This run uses the IHP SG13G2 PDK with a modified .lib file. The gates' delay, capacitance and power values were changed, so the results differ from those of the original IHP SG13G2. The other PDK files (.lef, .gds, wire RC) are unchanged.

$ cat config.mk
export PLATFORM = ihp-sg13g2
export DESIGN_NAME = sysid_access_arbiter
export DESIGN_NICKNAME = d
export VERILOG_FILES = /design/src/rtl/sysid_arb_pkg.sv /design/src/rtl/sysid_access_arbiter_rr_arbiter2.sv /design/src/rtl/sysid_access_arbiter.sv
export SDC_FILE = /design/constraint.sdc
export NUM_CORES = 1
export LEC_CHECK = 0
export BUFFER_PORTS_ARGS = -buffer_cell sg13g2_buf_2
export CORE_MARGIN = 22
export CORE_UTILIZATION = 35
export DETAILED_ROUTE_END_ITERATION = 6
export GPL_TIMING_DRIVEN = 0
export LIB_FILES = /design/modified/sg13g2_stdcell_typ_1p20V_25C.lib
export PLACE_DENSITY = 0.55
export REMOVE_ABC_BUFFERS = 1
export SLEW_MARGIN = 5
export SYNTH_ARGS = -nofsm -noshare
export SYNTH_HDL_FRONTEND = slang
export SYNTH_SLANG_ARGS = --single-unit
$ cat constraint.sdc
create_clock -name clock -period 5.9 [get_ports clock]
set_input_delay 1.18 -clock clock [delete_from_list [all_inputs] [get_ports clock]]
set_output_delay 1.18 -clock clock [all_outputs]
set_load 0.02 [all_outputs]
$ cat src/rtl/sysid_arb_pkg.sv
// Shared constants for the system-ID access arbiter: FSM encodings, slave word addresses, data width.
package sysid_arb_pkg;

    localparam int unsigned DATA_W = 32;
    localparam int unsigned STATE_W = 2;

    localparam logic [STATE_W-1:0] ST_BOOT_ID = 2'd0;
    localparam logic [STATE_W-1:0] ST_BOOT_TS = 2'd1;
    localparam logic [STATE_W-1:0] ST_ARB     = 2'd2;

    localparam logic SYSID_ADDR_ID = 1'b1;
    localparam logic SYSID_ADDR_TS = 1'b0;

endpackage

$ cat src/rtl/sysid_access_arbiter_rr_arbiter2.sv
// Two-requester round-robin grant; the most recently served requester loses the next tie.
module rr_arbiter2 (
    input  logic       clock,
    input  logic       reset,
    input  logic [1:0] req,
    input  logic       update_en,
    output logic [1:0] grant_c
);

    logic last_grant_q;

    always_comb begin
        grant_c = 2'b00;
        case (req)
            2'b01:   grant_c = 2'b01;
            2'b10:   grant_c = 2'b10;
            2'b11:   grant_c = last_grant_q ? 2'b01 : 2'b10;
            default: grant_c = 2'b00;
        endcase
    end

    // Reset to 1 so requester 0 wins the first tie.
    always_ff @(posedge clock or posedge reset) begin
        if (reset) begin
            last_grant_q <= 1'b1;
        end else if (update_en && (grant_c != 2'b00)) begin
            last_grant_q <= grant_c[1];
        end
    end

endmodule

$ cat src/rtl/sysid_access_arbiter.sv
// Boot self-check of the sysid slave followed by round-robin sharing between two Avalon-MM read masters.
module sysid_access_arbiter
    import sysid_arb_pkg::*;
#(
    parameter logic [31:0] EXPECTED_ID = 32'h5242_2301,
    parameter logic [31:0] EXPECTED_TS = 32'h0000_0000,
    parameter bit          CHECK_EN    = 1'b1
) (
    input  logic              clock,
    input  logic              reset,
    input  logic              m0_read,
    input  logic              m0_address,
    output logic              m0_waitrequest,
    output logic [DATA_W-1:0] m0_readdata,
    output logic              m0_readdatavalid,
    input  logic              m1_read,
    input  logic              m1_address,
    output logic              m1_waitrequest,
    output logic [DATA_W-1:0] m1_readdata,
    output logic              m1_readdatavalid,
    output logic              s_address,
    input  logic [DATA_W-1:0] s_readdata,
    output logic              boot_done,
    output logic              id_ok,
    output logic              id_mismatch
);

    localparam logic [STATE_W-1:0] RST_STATE = CHECK_EN ? ST_BOOT_ID : ST_ARB;
    localparam logic               RST_DONE  = CHECK_EN ? 1'b0 : 1'b1;

    logic [STATE_W-1:0] state_q;
    logic [STATE_W-1:0] state_d;
    logic               in_arb_c;
    logic [1:0]         grant_c;
    logic               mismatch_q;
    logic               ts_bad_c;
    logic               boot_bad_c;

    assign in_arb_c   = (state_q == ST_ARB);
    assign ts_bad_c   = (s_readdata != EXPECTED_TS);
    assign boot_bad_c = mismatch_q | ts_bad_c;

    // Arbitration only advances once the boot check has handed over.
    rr_arbiter2 u_rr (
        .clock     (clock),
        .reset     (reset),
        .req       ({m1_read & in_arb_c, m0_read & in_arb_c}),
        .update_en (in_arb_c),
        .grant_c   (grant_c)
    );

    always_ff @(posedge clock or posedge reset) begin
        if (reset) begin
            state_q <= RST_STATE;
        end else begin
            state_q <= state_d;
        end
    end

    // Next state plus the combinational slave address and stall signals.
    always_comb begin
        state_d        = state_q;
        s_address      = SYSID_ADDR_TS;
        m0_waitrequest = 1'b1;
        m1_waitrequest = 1'b1;
        case (state_q)
            ST_BOOT_ID: begin
                s_address = SYSID_ADDR_ID;
                state_d   = ST_BOOT_TS;
            end
            ST_BOOT_TS: begin
                s_address = SYSID_ADDR_TS;
                state_d   = ST_ARB;
            end
            ST_ARB: begin
                m0_waitrequest = ~grant_c[0];
                m1_waitrequest = ~grant_c[1];
                if (grant_c[0]) begin
                    s_address = m0_address;
                end else if (grant_c[1]) begin
                    s_address = m1_address;
                end
            end
            default: state_d = RST_STATE;
        endcase
    end

    // Boot compare; results are frozen once ARB is reached.
    always_ff @(posedge clock or posedge reset) begin
        if (reset) begin
            mismatch_q  <= 1'b0;
            boot_done   <= RST_DONE;
            id_ok       <= RST_DONE;
            id_mismatch <= 1'b0;
        end else if (state_q == ST_BOOT_ID) begin
            mismatch_q <= (s_readdata != EXPECTED_ID);
        end else if (state_q == ST_BOOT_TS) begin
            mismatch_q  <= boot_bad_c;
            id_ok       <= ~boot_bad_c;
            id_mismatch <= boot_bad_c;
            boot_done   <= 1'b1;
        end
    end

    // One-cycle registered read response per master.
    always_ff @(posedge clock or posedge reset) begin
        if (reset) begin
            m0_readdata      <= '0;
            m0_readdatavalid <= 1'b0;
            m1_readdata      <= '0;
            m1_readdatavalid <= 1'b0;
        end else begin
            m0_readdatavalid <= in_arb_c & grant_c[0];
            m1_readdatavalid <= in_arb_c & grant_c[1];
            if (in_arb_c && grant_c[0]) begin
                m0_readdata <= s_readdata;
            end
            if (in_arb_c && grant_c[1]) begin
                m1_readdata <= s_readdata;
            end
        end
    end

endmodule

$ cat ihp-sg13g2_excerpts/config.mk
# Some lines of ihp-sg13g2/config.mk
# A value set with ?= is a default, which the design's own settings replace.
export DONT_USE_CELLS += \
sg13g2_lgcp_1 \
sg13g2_sighold \
sg13g2_slgcp_1 \
sg13g2_dfrbp_2
export MIN_ROUTING_LAYER    ?= Metal2
export MAX_ROUTING_LAYER    ?= Metal5
$ cat ihp-sg13g2_excerpts/tech.lef
# Some lines of ihp-sg13g2/lef/sg13g2_tech.lef
LAYER Metal1
  TYPE ROUTING ;
  DIRECTION HORIZONTAL ;
  PITCH 0.42 ;
  WIDTH 0.16 ;
END Metal1
LAYER Metal2
  TYPE ROUTING ;
  DIRECTION VERTICAL ;
  PITCH 0.48 ;
  WIDTH 0.20 ;
END Metal2
LAYER Metal3
  TYPE ROUTING ;
  DIRECTION HORIZONTAL ;
  PITCH 0.42 ;
  WIDTH 0.20 ;
END Metal3
LAYER Metal4
  TYPE ROUTING ;
  DIRECTION VERTICAL ;
  PITCH 0.48 ;
  WIDTH 0.20 ;
END Metal4
LAYER Metal5
  TYPE ROUTING ;
  DIRECTION HORIZONTAL ;
  PITCH 0.42 ;
  WIDTH 0.20 ;
END Metal5
# Some lines of ihp-sg13g2/lef/sg13g2_stdcell.lef
SITE CoreSite
  CLASS CORE ;
  SIZE 0.48 BY 3.78 ;
END CoreSite
$ cat ihp-sg13g2_excerpts/setRC.tcl
# Some lines of ihp-sg13g2/setRC.tcl
# Resistance in kohm and capacitance in pF, per um of wire. Final timing uses extracted values instead.
set_layer_rc -layer Metal2 -resistance 2.53519E-03 -capacitance 1.69121E-04
set_layer_rc -layer Metal3 -resistance 1.54329E-03 -capacitance 1.82832E-04
set_layer_rc -layer Metal4 -resistance 6.31424E-04 -capacitance 1.66454E-04
set_layer_rc -layer Metal5 -resistance 6.84051E-04 -capacitance 8.57431E-05
set_wire_rc -signal -resistance 2.07259E-03 -capacitance 1.73072E-04
set_wire_rc -clock -resistance 2.48603E-03 -capacitance 1.44812E-04
$ cat ihp-sg13g2_excerpts/modified/cells.lib
/* Modified .lib (not the original IHP SG13G2 values) */
/* An excerpt, not the whole library; the values are the modified ones that the flow read. Cells:
   for some kinds of gate, the type with the most instances after synthesis. Some cells of the worst
   setup path after synthesis are included. Delay tables are given for some arcs of that path, cut
   to the rows and columns near its slews and loads. Further tables are examples, with their first
   few index points only. Other cells, attributes and tables are omitted. */
/* /design/modified/sg13g2_stdcell_typ_1p20V_25C.lib (modified) */
library (sg13g2_stdcell_typ_1p20V_25C) {
  delay_model : table_lookup;
  capacitive_load_unit (1,pf);
  leakage_power_unit : "1pW";
  time_unit : "1ns";
  voltage_unit : "1V";
  nom_voltage : 1.2;
  power_lut_template (POWER_7x7ds1) {
    variable_1 : input_transition_time;
    variable_2 : total_output_net_capacitance;
  }
  lu_table_template (TIMING_DELAY_7x7ds1) {
    variable_1 : input_net_transition;
    variable_2 : total_output_net_capacitance;
  }
  power_lut_template (passive_POWER_7x1ds1) {
    variable_1 : input_transition_time;
  }
  cell (sg13g2_a22oi_1) {
    area : 10.8486;
    cell_leakage_power : 219.407;
    pin (Y) {
      direction : "output";
      function : "!((A1*A2)+(B1*B2))";
      timing () {
        related_pin : "A1";
        timing_sense : negative_unate;
        timing_type : combinational;
        cell_rise (TIMING_DELAY_7x7ds1) {
          index_1 ("0.0186, 0.0966, 0.174");
          index_2 ("0.001, 0.0234, 0.039");
          values ( \
            "0.0778684, 0.267192, 0.397067", \
            "0.11812, 0.315153, 0.445565", \
            "0.142057, 0.355074, 0.486652" \
          );
        }
      }
    }
    pin (A1) {
      direction : "input";
      capacitance : 0.0037864;
      rise_capacitance : 0.0037583;
      fall_capacitance : 0.00381451;
    }
    pin (A2) {
      direction : "input";
      capacitance : 0.00377674;
      rise_capacitance : 0.00383941;
      fall_capacitance : 0.00371408;
    }
    pin (B1) {
      direction : "input";
      capacitance : 0.0037062;
      rise_capacitance : 0.00387356;
      fall_capacitance : 0.00353885;
    }
    pin (B2) {
      direction : "input";
      capacitance : 0.00367878;
      rise_capacitance : 0.00375612;
      fall_capacitance : 0.00360144;
    }
  }
  cell (sg13g2_and2_1) {
    area : 9.072;
    cell_leakage_power : 114.216;
    pin (X) {
      direction : "output";
      function : "(A*B)";
      timing () {
        related_pin : "A";
        timing_sense : positive_unate;
        timing_type : combinational;
        cell_fall (TIMING_DELAY_7x7ds1) {
          index_1 ("0.0186, 0.0966, 0.174");
          index_2 ("0.001, 0.0234");
          values ( \
            "0.0879536, 0.175185", \
            "0.140302, 0.229708", \
            "0.172931, 0.264837" \
          );
        }
      }
    }
    pin (A) {
      direction : "input";
      capacitance : 0.00244086;
      rise_capacitance : 0.0024426;
      fall_capacitance : 0.00243911;
    }
    pin (B) {
      direction : "input";
      capacitance : 0.00243468;
      rise_capacitance : 0.00248592;
      fall_capacitance : 0.00238343;
    }
  }
  cell (sg13g2_buf_2) {
    area : 9.072;
    pin (X) {
      direction : "output";
      function : "A";
      timing () {
        related_pin : "A";
        timing_sense : positive_unate;
        timing_type : combinational;
        cell_rise (TIMING_DELAY_7x7ds1) {
          index_1 ("0.0186, 0.0966");
          index_2 ("0.0468, 0.078, 0.1296");
          values ( \
            "0.171635, 0.231155, 0.329008", \
            "0.224023, 0.283478, 0.381264" \
          );
        }
      }
    }
    pin (A) {
      direction : "input";
      capacitance : 0.00280261;
      rise_capacitance : 0.00284941;
      fall_capacitance : 0.00275581;
    }
  }
  cell (sg13g2_buf_8) {
    area : 23.5872;
    cell_leakage_power : 547.225;
    pin (X) {
      direction : "output";
      function : "A";
      timing () {
        related_pin : "A";
        timing_sense : positive_unate;
        timing_type : combinational;
        cell_rise (TIMING_DELAY_7x7ds1) {
          index_1 ("0.0966, 0.174");
          index_2 ("0.001, 0.1872");
          values ( \
            "0.127403, 0.228065", \
            "0.160855, 0.264188" \
          );
        }
      }
      internal_power () {
        related_pin : "A";
        rise_power (POWER_7x7ds1) {
          index_1 ("0.0186, 0.0966");
          index_2 ("0.001, 0.1872");
          values ( \
            "0.0472397, 0.0526424", \
            "0.0463091, 0.0500476" \
          );
        }
      }
    }
    pin (A) {
      direction : "input";
      capacitance : 0.00916538;
      rise_capacitance : 0.00931847;
      fall_capacitance : 0.00901231;
    }
  }
  cell (sg13g2_dfrbpq_1) {
    area : 48.9888;
    cell_leakage_power : 775.984;
    pin (Q) {
      direction : "output";
      function : "IQ";
      timing () {
        related_pin : "CLK";
        timing_sense : non_unate;
        timing_type : rising_edge;
        cell_rise (TIMING_DELAY_7x7ds1) {
          index_1 ("0.0186, 0.0966, 0.174");
          index_2 ("0.001, 0.0234, 0.039");
          values ( \
            "0.162564, 0.230418, 0.275467", \
            "0.201638, 0.27009, 0.315259", \
            "0.228334, 0.29666, 0.341818" \
          );
        }
      }
    }
    pin (CLK) {
      direction : "input";
      capacitance : 0.0025758;
      rise_capacitance : 0.0027615;
      fall_capacitance : 0.00235916;
      internal_power () {
        rise_power (passive_POWER_7x1ds1) {
          index_1 ("0.0186, 0.0966");
          values ( \
            "0.0149132, 0.0143917" \
          );
        }
      }
    }
    pin (D) {
      direction : "input";
      capacitance : 0.00132025;
      rise_capacitance : 0.00131086;
      fall_capacitance : 0.00132964;
    }
    pin (RESET_B) {
      direction : "input";
      capacitance : 0.00473059;
      rise_capacitance : 0.00473983;
      fall_capacitance : 0.00472289;
    }
    ff (IQ,IQN) {
      clear : "RESET_B'";
      clocked_on : "CLK";
      next_state : "D";
    }
  }
  cell (sg13g2_inv_1) {
    area : 5.4432;
    cell_leakage_power : 102.695;
    pin (Y) {
      direction : "output";
      function : "!(A)";
      timing () {
        related_pin : "A";
        timing_sense : negative_unate;
        timing_type : combinational;
        cell_fall (TIMING_DELAY_7x7ds1) {
          index_1 ("0.0186, 0.0966, 0.174");
          index_2 ("0.001, 0.0234, 0.039");
          values ( \
            "0.0320129, 0.116159, 0.171639", \
            "0.0638916, 0.189739, 0.250326", \
            "0.0811549, 0.244551, 0.315837" \
          );
        }
      }
    }
    pin (A) {
      direction : "input";
      capacitance : 0.00332624;
      rise_capacitance : 0.00338627;
      fall_capacitance : 0.00326622;
    }
  }
  cell (sg13g2_mux2_1) {
    area : 18.144;
    cell_leakage_power : 285.753;
    pin (X) {
      direction : "output";
      function : "(!S*A0)+(S*A1)";
      timing () {
        related_pin : "A0";
        timing_sense : positive_unate;
        timing_type : combinational;
        cell_rise (TIMING_DELAY_7x7ds1) {
          index_1 ("0.0186, 0.0966");
          index_2 ("0.001, 0.0234");
          values ( \
            "0.0676534, 0.128128", \
            "0.0980647, 0.158824" \
          );
        }
      }
      internal_power () {
        related_pin : "S";
        rise_power (POWER_7x7ds1) {
          index_1 ("0.0186, 0.0966, 0.174");
          index_2 ("0.001, 0.0234, 0.039");
          values ( \
            "0.00835063, 0.00870078, 0.00872608", \
            "0.0082666, 0.00859899, 0.00865272", \
            "0.00823789, 0.00850515, 0.00856182" \
          );
        }
      }
    }
    pin (A0) {
      direction : "input";
      capacitance : 0.00283616;
      rise_capacitance : 0.00287947;
      fall_capacitance : 0.00279284;
    }
    pin (A1) {
      direction : "input";
      capacitance : 0.0029423;
      rise_capacitance : 0.00298544;
      fall_capacitance : 0.00289917;
    }
    pin (S) {
      direction : "input";
      capacitance : 0.00515132;
      rise_capacitance : 0.00519852;
      fall_capacitance : 0.00510411;
    }
  }
  cell (sg13g2_nand2b_1) {
    area : 9.072;
    cell_leakage_power : 126.046;
    pin (Y) {
      direction : "output";
      function : "!(!A_N*B)";
      timing () {
        related_pin : "A_N";
        timing_sense : positive_unate;
        timing_type : combinational;
        cell_rise (TIMING_DELAY_7x7ds1) {
          index_1 ("0.0186, 0.0966");
          index_2 ("0.001, 0.0234");
          values ( \
            "0.0557362, 0.125792", \
            "0.091422, 0.162089" \
          );
        }
      }
    }
    pin (A_N) {
      direction : "input";
      capacitance : 0.00280272;
      rise_capacitance : 0.00284012;
      fall_capacitance : 0.00276533;
    }
    pin (B) {
      direction : "input";
      capacitance : 0.00378171;
      rise_capacitance : 0.00392964;
      fall_capacitance : 0.0036338;
    }
  }
  cell (sg13g2_nor2_1) {
    area : 7.2576;
    pin (Y) {
      direction : "output";
      function : "!(A+B)";
      timing () {
        related_pin : "A";
        timing_sense : negative_unate;
        timing_type : combinational;
        cell_rise (TIMING_DELAY_7x7ds1) {
          index_1 ("0.0186, 0.0966");
          index_2 ("0.001, 0.0234, 0.039");
          values ( \
            "0.0541128, 0.223063, 0.338878", \
            "0.0846377, 0.263212, 0.379416" \
          );
        }
      }
    }
    pin (A) {
      direction : "input";
      capacitance : 0.00249336;
      rise_capacitance : 0.00246999;
      fall_capacitance : 0.00251673;
    }
    pin (B) {
      direction : "input";
      capacitance : 0.00239363;
      rise_capacitance : 0.00245407;
      fall_capacitance : 0.00233318;
    }
  }
  cell (sg13g2_nor4_1) {
    area : 10.8864;
    cell_leakage_power : 83.7999;
    pin (Y) {
      direction : "output";
      function : "!(A+B+C+D)";
    }
    pin (A) {
      direction : "input";
      capacitance : 0.00244913;
      rise_capacitance : 0.00242097;
      fall_capacitance : 0.00247729;
    }
    pin (B) {
      direction : "input";
      capacitance : 0.00246246;
      rise_capacitance : 0.00245497;
      fall_capacitance : 0.00246994;
    }
    pin (C) {
      direction : "input";
      capacitance : 0.00243731;
      rise_capacitance : 0.00244866;
      fall_capacitance : 0.00242595;
    }
    pin (D) {
      direction : "input";
      capacitance : 0.00232272;
      rise_capacitance : 0.00239806;
      fall_capacitance : 0.0022474;
    }
  }
}
(results with the modified .lib)
=== Word level (Yosys, flattened, before mapping) ===
Cells that the tools add are included.

* Mux-type cells: 10
* Reduce and logical (&&, ||, !) cells: 8
* Bitwise operators: 9
* Eq/ne operators: 6

{| class="wikitable"
|+ Operator list
! cell !! count
|-
| 32-bit by 31-bit != test with 1-bit output (second input constant) || 1
|-
| 32-bit nonzero test || 1
|-
| 2-bit case mux with 3 select lines || 2
|-
| 2-bit equality test (second input constant) || 3
|-
| 1-bit two-way mux || 6
|-
| 1-bit AND || 4
|-
| 2-bit by 1-bit equality test with 1-bit output (second input constant) || 2
|-
| 1-bit NOT || 4
|-
| 2-bit nonzero test || 2
|-
| 1-bit logical AND || 3
|-
| 2-bit logical NOT || 1
|-
| 2-bit two-way mux || 1
|-
| 1-bit case mux with 2 select lines || 1
|-
| 2-bit AND reduction || 1
|-
| 1-bit OR || 1
|}

* Word-level logic and storage cells: 43
* Bits of input ports: 38
* Output and inout bits: 72
* Register bits: 73

=== Longest topological paths before layout ===
* Depth in word-level cells: 7
* Mapped depth: 5
* Mapped depth without buffers: 4

=== Hierarchy ===
A second synthesis with hierarchy kept.

* Cells, all modules: 190
* Area, all modules: 5334.3 um^2

{| class="wikitable"
|+ By module, submodules not included
! module !! area an instance (um^2) !! times used !! cells an instance !! seq. area each (um^2)
|-
| sysid_access_arbiter || 5220.0 || 1 || 181 || 3527.2
|-
| rr_arbiter2 || 114.3 || 1 || 9 || 49.0
|}

=== Least setup slack after synthesis ===
No wires, ideal clock.

* Kind: input port to output port
* From: input m1_read
* To: output m0_waitrequest
* Arrival time: 1890 ps
* Data required time: 4720 ps
* Path buffers: 2
* Path slack: 2830 ps
* Stages on the path: 5
* Cell sequence: and2_1 -> nor2_1 -> buf_2 -> buf_8 -> inv_1

* Cells in the longest elaborated chain, start to end: 5
* Elaborated cells on any way between the ends: 7
* Classes of those cells: eq/ne (3); mux (2); bitwise (2)

{| class="wikitable"
|+ Ends and longest elaborated chain
! item !! line !! RTL
|-
| start: declaration || sysid_access_arbiter.sv:16 || <nowiki>input logic m1_read,</nowiki>
|-
| 1-bit AND * || sysid_access_arbiter.sv:47 || <nowiki>.req ({m1_read & in_arb_c, m0_read & in_arb_c}),</nowiki>
|-
| 2-bit equality test / 2-bit by 1-bit equality test with 1-bit output (equally long branches) || sysid_access_arbiter_rr_arbiter2.sv:14 || <nowiki>case (req)</nowiki>
|-
| 2-bit case mux with 3 select lines * || sysid_access_arbiter_rr_arbiter2.sv:14 ||
|-
| 1-bit NOT * || sysid_access_arbiter.sv:76 || <nowiki>m0_waitrequest = ~grant_c[0];</nowiki>
|-
| 1-bit two-way mux * || sysid_access_arbiter.sv:66 || <nowiki>case (state_q)</nowiki>
|-
| end: declaration || sysid_access_arbiter.sv:13 || <nowiki>output logic m0_waitrequest,</nowiki>
|}

Mark *: on every way between the ends. The rest lies on a longest branch, timed or not.

=== Worst setup path in the final report ===
* From: input m0_read
* To: output m0_waitrequest

* Cells in the longest elaborated chain, start to end: 5
* Elaborated cells on any way between the ends: 7
* Classes of those cells: eq/ne (3); mux (2); bitwise (2)

{| class="wikitable"
|+ Ends and longest elaborated chain
! item !! line !! RTL
|-
| start: declaration || sysid_access_arbiter.sv:11 || <nowiki>input logic m0_read,</nowiki>
|-
| 1-bit AND * || sysid_access_arbiter.sv:47 ||
|-
| 2-bit equality test / 2-bit by 1-bit equality test with 1-bit output (equally long branches) || sysid_access_arbiter_rr_arbiter2.sv:14 ||
|-
| 2-bit case mux with 3 select lines * || sysid_access_arbiter_rr_arbiter2.sv:14 ||
|-
| 1-bit NOT * || sysid_access_arbiter.sv:76 ||
|-
| 1-bit two-way mux * || sysid_access_arbiter.sv:66 ||
|}

Marked as above.

=== Cells and area after synthesis, for the excerpt's cell types ===
{| class="wikitable"
|+ Cells by type
! cell !! count !! area of all instances (um^2)
|-
| dfrbpq_1 || 73 || 3576.2
|-
| mux2_1 || 63 || 1143.1
|-
| inv_1 || 6 || 32.7
|-
| nor4_1 || 5 || 54.4
|-
| nand2b_1 || 5 || 45.4
|-
| buf_8 || 4 || 94.3
|-
| a22oi_1 || 4 || 43.4
|-
| and2_1 || 4 || 36.3
|-
| nor2_1 || 4 || 29.0
|-
| buf_2 || 1 || 9.1
|-
| other types (14) || 22 || 390.1
|-
| total || 191 || 5453.9
|}

=== Worst setup path after synthesis, arc by arc ===
No wires, ideal clock.

* Kind: input port to output port
* Input arrival: 1.1800 ns

{| class="wikitable"
|+ Arcs
! cell !! arc !! transitions !! slew at the input (ns) !! fanout !! load (pF) !! cell delay (ns)
|-
| and2_1 || A->X || fall->fall || 0.0000 || 2 || 0.0063 || 0.0961
|-
| nor2_1 || A->Y || fall->rise || 0.0487 || 1 || 0.0028 || 0.0802
|-
| buf_2 || A->X || rise->rise || 0.0713 || 8 || 0.0526 || 0.2181
|-
| buf_8 || A->X || rise->rise || 0.1578 || 10 || 0.0463 || 0.1788
|-
| inv_1 || A->Y || rise->fall || 0.0572 || 1 || 0.0200 || 0.1367
|}

* Arrival time: 1.8899 ns
* Data required time: 4.7200 ns
* Path slack: 2.8301 ns

(results with the modified .lib)
==> results.py <==
metrics = {
    "pwr": {
        "switchingPower_mw": 0.255,
        "worst_ir_drop_vdd_v": 0.00182,
        "switching_share_pct": 15.4,
        "pwr-share-seq_pct": 62.0,
        "p_comb_share_pct": 11.9,
        "clkPwrFrac_pct": 26.1,
        "power.density_nw_per_um2": 242,
        "p_int_mw": 1.39,
        "leakage_nw": 888,
    },
    "cts": {
        "numCtsBuffers": 17,
        "cts_tree": "done",
        "cts_setup_buffers": 0,
        "clk_root_buffer_cell": "buf_4",
        "insertion_delay_ns": 0.48,
        "htreeDepth": 4,
        "clock_sink_count": 73,
        "cts_resized": 0,
        "clk_pin_slew_worst_paths_ns": 0.05,
        "hold_buffers": 0,
        "cts_buffer_depth": 2,
    },
    "sta": {
        "setup-tns-final_ns": 0,
        "max_freq_ghz": 0.260,
        "rsz0062_at_grt": "no",
        "setup_viol_count_final": 0,
        "fin_crit_ns": 3.84,
        "relSlewSlack_pct": 85.4,
        "drv_fanout": 1,
        "skew_ns": 0.00505,
        "final_max_slew_viol_count": 0,
        "period_share_pct": 65.1,
        "worst_pin_slew_ns": 0.365,
        "finalHoldViolCount": 0,
    },
    "synthesis": {
        "yosysUniqueCellTypes": 24,
        "ys_ff_latch": 73,
        "synthSimpleGateAreaFrac_pct": 6.92,
        "yosys_warnings": 1,
        "synth_area_sq_um": 5450,
        "synthMuxAreaShare_pct": 21.3,
        "synth_compound_area_share_pct": 1.19,
        "ys_seq_area_share_pct": 65.6,
        "ys.flop_type": "dfrbpq_1",
        "synth_cells": 191,
        "synth_comb_area_leader": "multiplexers",
        "syn_area_per_cell_sq_um": 28.6,
        "synth_xor_xnor_area_share_pct": 0,
    },
    "grt": {
        "grt-ovfl-total": 0,
        "grt_max_degree": 17,
        "grt_pass1_wl_um": 17400,
        "grt_pass1_vias": 2230,
        "grt_usage_pct": 5.82,
        "antenna_found_initial": 0,
    },
    "floorplan": {
        "taps": 0,
        "rows": 32,
        "design.core.area_sq_um": 15000,
        "die-height_um": 169,
        "die_w_um": 169,
        "initial_core_util_pct": 36.3,
        "die_area_sq_um": 28500,
        "num_io_pins": 110,
    },
    "detailed_routing": {
        "viasPerCell": 5.65,
        "first_pass_iters": 4,
        "drt_iter0_markers": 81,
        "ant_nets": 0,
        "wl_per_cell_um": 35.3,
        "vias": 1916,
        "wl_um": 12000,
        "drc": 0,
        "wl_metal3_um": 6140,
        "wl_metal2_um": 5790,
        "metal4_length_um": 26,
    },
    "worst_hold_path": {
        "worstHoldPathType": "flip-flop to flip-flop",
        "worstHoldStart": "boot_done$_DFFE_PP0P_",
        "whs_endpoint": "boot_done$_DFFE_PP0P_",
        "holdPathStages": 1,
    },
    "placed_design": {
        "numPortBuffers": 109,
        "dpl-instance-area_sq_um": 6370,
        "gp_congestion": 0.566,
        "place_hpwl_um": 9600,
    },
    "critical_path": {
        "end_kind": "primary output",
        "cp.arrival_ns": 2.66,
        "r2r_end": "m1_readdata[3]$_DFFE_PP0P_",
        "crit_fanout": 8,
        "ff2ff_path_depth": 5,
        "crit_path_start_kind": "input pin",
        "required_ns": 4.72,
        "critical_path_class": "input pin to primary output",
        "r2r_slack_ns": 4.14,
        "r2r_start": "state_q[1]$_DFFE_PP0N_",
    },
    "outcome": {
        "status": "complete, but fails checks",
        "violations": "fanout limit",
    },
    "final_layout": {
        "antenna_cells": 0,
        "mostFrequentLayoutCells": "buf_2, dfrbpq_1, mux2_1, buf_1, buf_8",
        "final_cell_area_sq_um": 6830,
        "final_common_cell": "buf_2",
        "drive_above_1_share_pct": 41.0,
        "area_growth_pct": 25.1,
        "fill_cells": 870,
        "fin_nets": 372,
        "final_core_util_pct": 45.4,
    },
    "job": {
        "cap_violations": 0,
    },
}
-- through the flow --
stage                     hold WS, ns  worst slack (ns)  power [mW]  std cells
after floorplan                 0.333              1.44        1.14        183
after global placement          0.291             0.306        1.25        292
after detailed placement        0.290              2.02        1.24        315
after CTS                       0.305              2.01        1.66        339
after global routing            0.325              1.86        1.70        339
final                           0.301              2.06        1.65        339
-- routing by layer --
metal | up-vias | share of wire [%] | GRT usage [%]
Metal4 | 0 | 0.22 | 0
Metal3 | 8 | 51 | 10.2
Metal5 | - | 0 | 0
Metal2 | 874 | 48 | 13.4
Metal1 | 1034 | - | -
-- synthesized netlist by cell type (2+ instances only) --
cell type  number  area share (%)
nand2b_1        5            0.83
nor3_1          2            0.33
nor4_2          3             1.2
mux2_1         63              21
nor2_1          4            0.53
and2_1          4            0.67
nor4_1          5             1.0
and4_1          2            0.53
nand4_1         3            0.60
inv_1           6            0.60
a22oi_1         4            0.80
buf_8           4             1.7
buf_16          3             2.5
dfrbpq_1       73              66
-- how the worst max path moves through the flow --
stage / start / to / slack [ns] / cells after the start
5_1_grt: m0_read / m0_waitrequest / 1.86 / 7
3_3_place_gp: m0_read / s_address / 0.31 / 6
4_1_cts: m0_read / m0_waitrequest / 2.01 / 7
6_report: m0_read / m0_waitrequest / 2.06 / 7
2_1_floorplan: m0_read / m0_waitrequest / 1.44 / 3
3_5_place_dp: m0_read / m0_waitrequest / 2.02 / 7
-- final cells by class --
class                           count  area [sq um]  share of cell area (%)
Multi-Input combinational cell    104          1610                    23.5
Timing Repair Buffer              132          1160                    16.9
Clock buffer                       24           455                    6.67
Sequential cell                    73          3580                    52.4
Inverter                            6          32.7                   0.478
-- cells by family after synthesis --
family | count (synthesis)
DFF | 73
muxes | 64
and+or+nand+nor | 34
buffers and inverters | 14
AOI/OAI and AO/OA | 6
-- flip-flops by register name, summed over array words and instances, names as in the netlist --
signal	cells
m0_readdata	32
m1_readdata	32
state_q	2
boot_done	1
id_mismatch	1
id_ok	1
m0_readdatavalid	1
m1_readdatavalid	1
mismatch_q	1
u_rr.last_grant_q	1
-- worst max-delay path, stage by stage --
cell,delay (ns)
buf_2,0.09
nand3b_1,0.12
nor2_1,0.22
buf_1,0.35
buf_1,0.40
inv_1,0.13
buf_2,0.18
-- power by group through the flow --
stage	Combinational, mW	Clock [mW]	Sequential [mW]
after CTS	0.201	0.437	1.02
after detailed placement	0.202	0	1.03
final	0.196	0.431	1.02
after global placement	0.206	0	1.04
after global routing	0.211	0.459	1.03
after floorplan	0.0636	0	1.08
Note: power is estimated with default switching activity, not from simulation.
